--- config.mk ---
export PLATFORM = ihp-sg13g2
export DESIGN_NAME = uart_rx_oversampled
export DESIGN_NICKNAME = d
export VERILOG_FILES = /design/src/rtl/uart_rx_oversampled.sv
export SDC_FILE = /design/constraint.sdc
export NUM_CORES = 1
export LEC_CHECK = 0
export ABC_AREA = 1
export CAP_MARGIN = 20
export CORE_MARGIN = 20
export CORE_UTILIZATION = 61
export CTS_CLUSTER_DIAMETER = 30
export DETAILED_ROUTE_END_ITERATION = 16
export DONT_BUFFER_PORTS = 1
export PLACE_DENSITY_LB_ADDON = 0.1
export SLEW_MARGIN = 25
export SYNTH_ARGS = -nofsm -noshare
export SYNTH_HDL_FRONTEND = slang
export SYNTH_SLANG_ARGS = --single-unit
--- constraint.sdc ---
create_clock -name clk -period 1.52 [get_ports clk]
set_clock_uncertainty 0.2 [all_clocks]
set_input_delay 0.228 -clock clk [delete_from_list [all_inputs] [get_ports clk]]
set_output_delay 0.228 -clock clk [all_outputs]
set_load 0.05 [all_outputs]
--- src/rtl/uart_rx_oversampled.sv ---
// Oversampled UART receiver: recovers start/data/[parity]/stop frames using the baud generator tick.
// Optional parity bit is enabled by defining UART_RX_PARITY_EN (PARITY_ODD then selects odd/even).
module uart_rx_oversampled #(
  parameter int unsigned DATA_BITS   = 8,
  parameter int unsigned OVERSAMPLE  = 16,
  parameter int unsigned SYNC_STAGES = 2
`ifdef UART_RX_PARITY_EN
  , parameter int unsigned PARITY_ODD = 0
`endif
) (
  input  logic                 clk,
  input  logic                 reset,
  input  logic                 BCLK,
  input  logic                 rx,
  output logic [DATA_BITS-1:0] rx_data,
  output logic                 rx_valid,
  output logic                 frame_err,
  output logic                 parity_err,
  output logic                 busy
);

  localparam int unsigned TW = $clog2(OVERSAMPLE);
  localparam int unsigned BW = $clog2(DATA_BITS);

  typedef enum logic [2:0] {
    S_IDLE,
    S_START,
    S_DATA,
    S_PARITY,
    S_STOP,
    S_BREAK
  } state_t;

  state_t               state_q, state_d;
  logic [SYNC_STAGES-1:0] sync_q;
  logic                 rx_s;
  logic [TW-1:0]        tick_q, tick_d;
  logic [BW-1:0]        bit_q, bit_d;
  logic [DATA_BITS-1:0] shift_q, shift_d;
  logic [DATA_BITS-1:0] data_d;
  logic                 valid_d, ferr_d, perr_d;
`ifdef UART_RX_PARITY_EN
  logic                 par_bad_q, par_bad_d;
`endif

  // Metastability synchronizer; idles high so reset never looks like a start bit
  always_ff @(posedge clk) begin
    if (reset) sync_q <= '1;
    else       sync_q <= {sync_q[SYNC_STAGES-2:0], rx};
  end
  assign rx_s = sync_q[SYNC_STAGES-1];

  always_ff @(posedge clk) begin
    if (reset) state_q <= S_IDLE;
    else       state_q <= state_d;
  end

  always_comb begin
    state_d = state_q;
    tick_d  = tick_q;
    bit_d   = bit_q;
    shift_d = shift_q;
    data_d  = rx_data;
    valid_d = 1'b0;
    ferr_d  = 1'b0;
    perr_d  = 1'b0;
`ifdef UART_RX_PARITY_EN
    par_bad_d = par_bad_q;
`endif
    if (BCLK) begin
      case (state_q)
        S_IDLE: begin
          if (!rx_s) begin
            state_d = S_START;
            tick_d  = '0;
          end
        end
        S_START: begin
          // Re-check mid start bit so short glitches fall back to idle silently
          if (tick_q == TW'(OVERSAMPLE/2 - 1)) begin
            tick_d  = '0;
            bit_d   = '0;
            state_d = rx_s ? S_IDLE : S_DATA;
          end else begin
            tick_d = tick_q + TW'(1);
          end
        end
        S_DATA: begin
          if (tick_q == TW'(OVERSAMPLE - 1)) begin
            tick_d  = '0;
            shift_d = {rx_s, shift_q[DATA_BITS-1:1]};
            if (bit_q == BW'(DATA_BITS - 1)) begin
              bit_d = '0;
`ifdef UART_RX_PARITY_EN
              state_d = S_PARITY;
`else
              state_d = S_STOP;
`endif
            end else begin
              bit_d = bit_q + BW'(1);
            end
          end else begin
            tick_d = tick_q + TW'(1);
          end
        end
`ifdef UART_RX_PARITY_EN
        S_PARITY: begin
          if (tick_q == TW'(OVERSAMPLE - 1)) begin
            tick_d    = '0;
            par_bad_d = rx_s ^ (^shift_q) ^ 1'(PARITY_ODD);
            state_d   = S_STOP;
          end else begin
            tick_d = tick_q + TW'(1);
          end
        end
`endif
        S_STOP: begin
          if (tick_q == TW'(OVERSAMPLE - 1)) begin
            tick_d = '0;
            if (rx_s) begin
              data_d  = shift_q;
              valid_d = 1'b1;
`ifdef UART_RX_PARITY_EN
              perr_d  = par_bad_q;
`endif
              state_d = S_IDLE;
            end else begin
              ferr_d  = 1'b1;
              state_d = S_BREAK;
            end
          end else begin
            tick_d = tick_q + TW'(1);
          end
        end
        S_BREAK: begin
          // Hold off until the line returns high so a stuck-low line cannot retrigger
          if (rx_s) state_d = S_IDLE;
        end
        default: state_d = S_IDLE;
      endcase
    end
  end

  always_ff @(posedge clk) begin
    if (reset) begin
      tick_q     <= '0;
      bit_q      <= '0;
      shift_q    <= '0;
      rx_data    <= '0;
      rx_valid   <= 1'b0;
      frame_err  <= 1'b0;
      parity_err <= 1'b0;
      busy       <= 1'b0;
    end else begin
      tick_q     <= tick_d;
      bit_q      <= bit_d;
      shift_q    <= shift_d;
      rx_data    <= data_d;
      rx_valid   <= valid_d;
      frame_err  <= ferr_d;
      parity_err <= perr_d;
      busy       <= (state_d != S_IDLE);
    end
  end

`ifdef UART_RX_PARITY_EN
  always_ff @(posedge clk) begin
    if (reset) par_bad_q <= 1'b0;
    else       par_bad_q <= par_bad_d;
  end
`endif

endmodule

* After elaboration in Yosys (flattened, before gate mapping)
Cells that the tools add are included.
** Operators by class
- Add/subtract/negate cells :: 2
- Eq/ne operators :: 10
- Multiplexer cells :: 20
- Bitwise gates (word level) :: 3
- Reduce and logical (&&, ||, !) cells :: 10
** Operators by type and width (number)
- 2-to-1 mux 3 bit :: 11
- case mux 3 bit (5 select lines) :: 1
- 2-to-1 mux 4 bit :: 3
- case mux 4 bit (3 select lines) :: 1
- equality test 3 bit, second input constant :: 3
- AND reduction 4 bit :: 2
- != test 2 bit, second input constant :: 3
- case mux 3 bit (2 select lines) :: 1
- AND reduction 3 bit :: 2
- nonzero test 3 bit :: 2
- adder 4 x 1 -> 4 bit, second input constant :: 1
- equality test 4 x 3 -> 1 bit, second input constant :: 1
- equality test 4 bit, second input constant :: 1
- OR reduction 4 bit :: 1
- adder 3 x 1 -> 3 bit, second input constant :: 1
- equality test 3 x 1 -> 1 bit, second input constant :: 1
- equality test 3 x 2 -> 1 bit, second input constant :: 1
- logical NOT 3 bit :: 1
- inverter 1 bit :: 3
- 2-to-1 mux 1 bit :: 2
- 2-to-1 mux 2 bit :: 1
- nonzero test 2 bit :: 1
- OR reduction 2 bit :: 1
** Word-level totals
- Flip-flop bits (word level) :: 31
- Input port bits :: 4

* Longest topological paths before layout
- Word-level depth :: 6
- Mapped depth :: 9

* Worst setup path before layout
No wires, ideal clock.
- Path kind :: reg-to-reg
- Start point :: register tick_q[0]
- End point :: register rx_data[4]
- Data arrival time :: 867 ps
- Data required time :: 1197 ps
- Path slack :: 330 ps
- Stages on the path, launching flop included :: 9
- Clock period less this slack :: 1190 ps
- Cell sequence :: dfrbpq_1 -> nand2_2 -> nor2b_2 -> nand3_1 -> inv_2 -> nand2_2 -> buf_8 -> o21ai_1 -> a21oi_1
** On the way
- Cells in the longest elaborated chain, start to end :: 2
** RTL lines
- start, declared :: RTL line 37 : logic [TW-1:0] tick_q, tick_d;
- start signal, assigned :: RTL line 155 : tick_q <= tick_d;
- equality test 4 bit :: RTL line 118 : if (tick_q == TW'(OVERSAMPLE - 1)) begin
- AND reduction 4 bit (no line)
- end signal, assigned :: RTL line 158 : rx_data <= data_d;
- end, declared :: RTL line 15 : output logic [DATA_BITS-1:0] rx_data,
Every way passes these cells.
A chain may end at the register's enable or synchronous reset.

* Final worst setup path
- Start point :: register tick_q[0]
- End point :: register rx_data[6]
The elaborated chain is that of the path after synthesis.

==> metrics.cfg <==
[route]
wl_metal3_mm = 1.89
drc = 0
metal4_wirelength_um = 124
wl_per_cell_um = 18.3
wl_metal2_mm = 2.26
firstDrtPassIters = 4
drtAntennaViolNets = 0
wl_mm = 4.27
first_iter_violations = 61
avgViaCountPerCell = 5.42
vias = 1264

[global_route]
grtUsagemetal2_pct = 15.9
grt_first_pass_wirelength_mm = 7.13
grt_overflow = 0
grt_pass1_vias = 1261
grt_busiest_layer = Metal2
grt_max_degree = 9
grt_use_metal4_pct = 0.0433
antenna_found_initial = 0
track_usage_pct = 5.89
metal3_usage_pct = 8.55

[placed_design]
port_buffers = 0
place_area_sq_um = 3000
gp_congestion = 0.473
dp.final_hpwl_mm = 3.39

[cts]
cts.path.max_buffers = 2
path_clk_slew_ns = 0.06
clock-sinks = 31
cts_setup_buffers = 0
cts_tree = built
clock_latency_ns = 0.24
cts_made_buffers = 9
cts_max_level = 3
root_buffer = buf_2

[worst_setup_path]
cp_top_family = simple AND/OR/NAND/NOR gates
crit_buf_inv = 2
endpoint_kind = register
worstPathArrival_ns = 1.28
startpoint_type = register
path_max_fanout = 8
slowest_stage = dfrbpq_1
crit_type = reg2reg
cpPeakStageDelay_ns = 0.21
path_cells = nand2_2 > nor2b_2 > nand3_1 > inv_2 > nand2_2 > buf_1 > o21ai_1 > a21oi_1
cpMostUsedCell = nand2_2
cp_data_required_time_ns = 1.42

[run_status]
status = complete, no violations

[yosys]
ys.flop_type = dfrbpq_1
synth.top_cell.area_share_pct = 54.7
netlist_area_sq_um = 2780
ys_types = 22
synth.top_cells.by_area = dfrbpq_1 (55%), a21oi_1 (8.2%), nand2_1 (6.3%)
synth_cells = 188
synth.ff_latch_count = 31
yosysSeqAreaShare_pct = 54.7
synth_most_common_cell = dfrbpq_1
synth_commonest_cells = dfrbpq_1 (31), inv_1 (30), a21oi_1 (25)
syn_avg_cell_area_sq_um = 14.8
ys_warn_count = 1
yosysTopAreaCell = dfrbpq_1

[timing]
fmax_mhz = 729
slew_violations = 0
finalHoldViolations = 0
tightest_slew_ns = 0.291
finalCritPeriodShare_pct = 90.2
min_period_ns = 1.37
maxSlewHeadroom_pct = 88.4
setup_viol = 0
tns_ns = 0
rsz0062_at_grt = false
drv_fanout = 0

[die]
die_area_sq_um = 11600
ios = 16
fp-row-count = 17
taps = 0
die_w_um = 107
core_sq_um = 4320
start_util_pct = 64.3
fp.dieH_um = 107

[pwr]
vdd_drop_max_mv = 3.01
leakage_nw = 85.3
powerDensity_nw_per_um2 = 473

[layout]
stdcell_area_sq_um = 3120
fillers = 215
drive_gt1_share_pct = 7.30
fin_util_pct = 72.2
diodes = 0
area_growth_pct = 12.3
nets = 238

[worst_hold_path]
hold_path_class = in2reg

[job]
maxCapViolCount = 0

==> timing repair <==
item                                   in CTS  in global routing
gates resized for setup                     0                  0
hold buffers                                2                  0
endpoints found under the hold margin      10                  0
==> cell type report <==
cell class                      instances  area (sq um)  share of cell area (%)
Timing Repair Buffer                   11          98.0                    3.14
Multi-Input combinational cell        117          1010                    32.2
Clock buffer                            9          81.6                    2.62
Clock inverter                          1          5.44                   0.175
Sequential cell                        31          1520                    48.7
Tie cell                               32           232                    7.45
Inverter                               32           178                    5.70
==> state kept, by name, indices dropped and copies added, names as in the netlist <==
name and cells:
rx_data 8, shift_q 8, tick_q 4, bit_q 3, state_q 3, sync_q 2
busy 1, frame_err 1, rx_valid 1
==> placed cells by master (no fill, tap or decap) <==
master	Yosys	final
and2_1	1	1
a21oi_1	25	25
nor3_1	7	7
inv_1	30	31
a22oi_1	1	1
nor2_1	18	18
nor2_2	1	1
dlygate4sd3_1	0	2
nand3_1	8	8
buf_1	4	9
buf_2	1	9
dfrbpq_1	31	31
nor2b_1	5	5
tielo	1	1
tiehi	1	31
nand2b_1	3	3
nor2b_2	1	1
inv_2	2	2
o21ai_1	19	19
nor3_2	1	1
nand2_2	3	3
nand2_1	24	24
==> final timing paths <==
path	to	start	cells past startpoint	slack (ns)
min reg2reg	sync_q[1]$_SDFF_PP1_	sync_q[0]$_SDFF_PP1_	1	0.08
max reg2reg	rx_data[6]$_SDFFE_PP0P_	tick_q[0]$_SDFFE_PP0P_	8	0.15
max	rx_data[6]$_SDFFE_PP0P_	tick_q[0]$_SDFFE_PP0P_	8	0.15
min	state_q[1]$_SDFF_PP0_	BCLK	5	0.05
==> stage by stage <==
stage	setup WS [ns]	hold WS, ns	total power, mW	cells
after floorplan	0.330	0.0526	1.18	218
after global placement	0.204	0.0596	1.19	221
after detailed placement	0.178	0.0645	1.20	221
after CTS	0.166	0.0410	1.48	233
after global routing	0.00346	0.0412	1.53	233
final	0.149	0.0495	1.48	233
==> power breakdown <==
group	total (mW)	internal, mW	switching (mW)
logic	0.0695	0.0209	0.0486
clock network	0.288	0.117	0.171
registers	1.12	1.11	0.0104
total	1.48	1.25	0.230
==> cells by family (layout without fill, tap and decap cells) <==
family	Yosys count	in the layout	synth area share, %
simple gates	72	72	21.4
other cells	2	32	0.523
compound gates	45	45	14.8
buf+inv	38	53	8.62
flops	31	31	54.7
==> tightest hold or removal path: cells and delay by family <==
family	cells	cell delay, ns
AND/OR/NAND/NOR	4	0.20
buffers and inverters	1	0.03
==> per-layer routing <==
layer,part of all wire [%],vias up
Metal1,-,675
Metal2,53,552
Metal3,44,37
Metal4,2.9,0
Metal5,0,-
(Power assumes the default switching activity.)
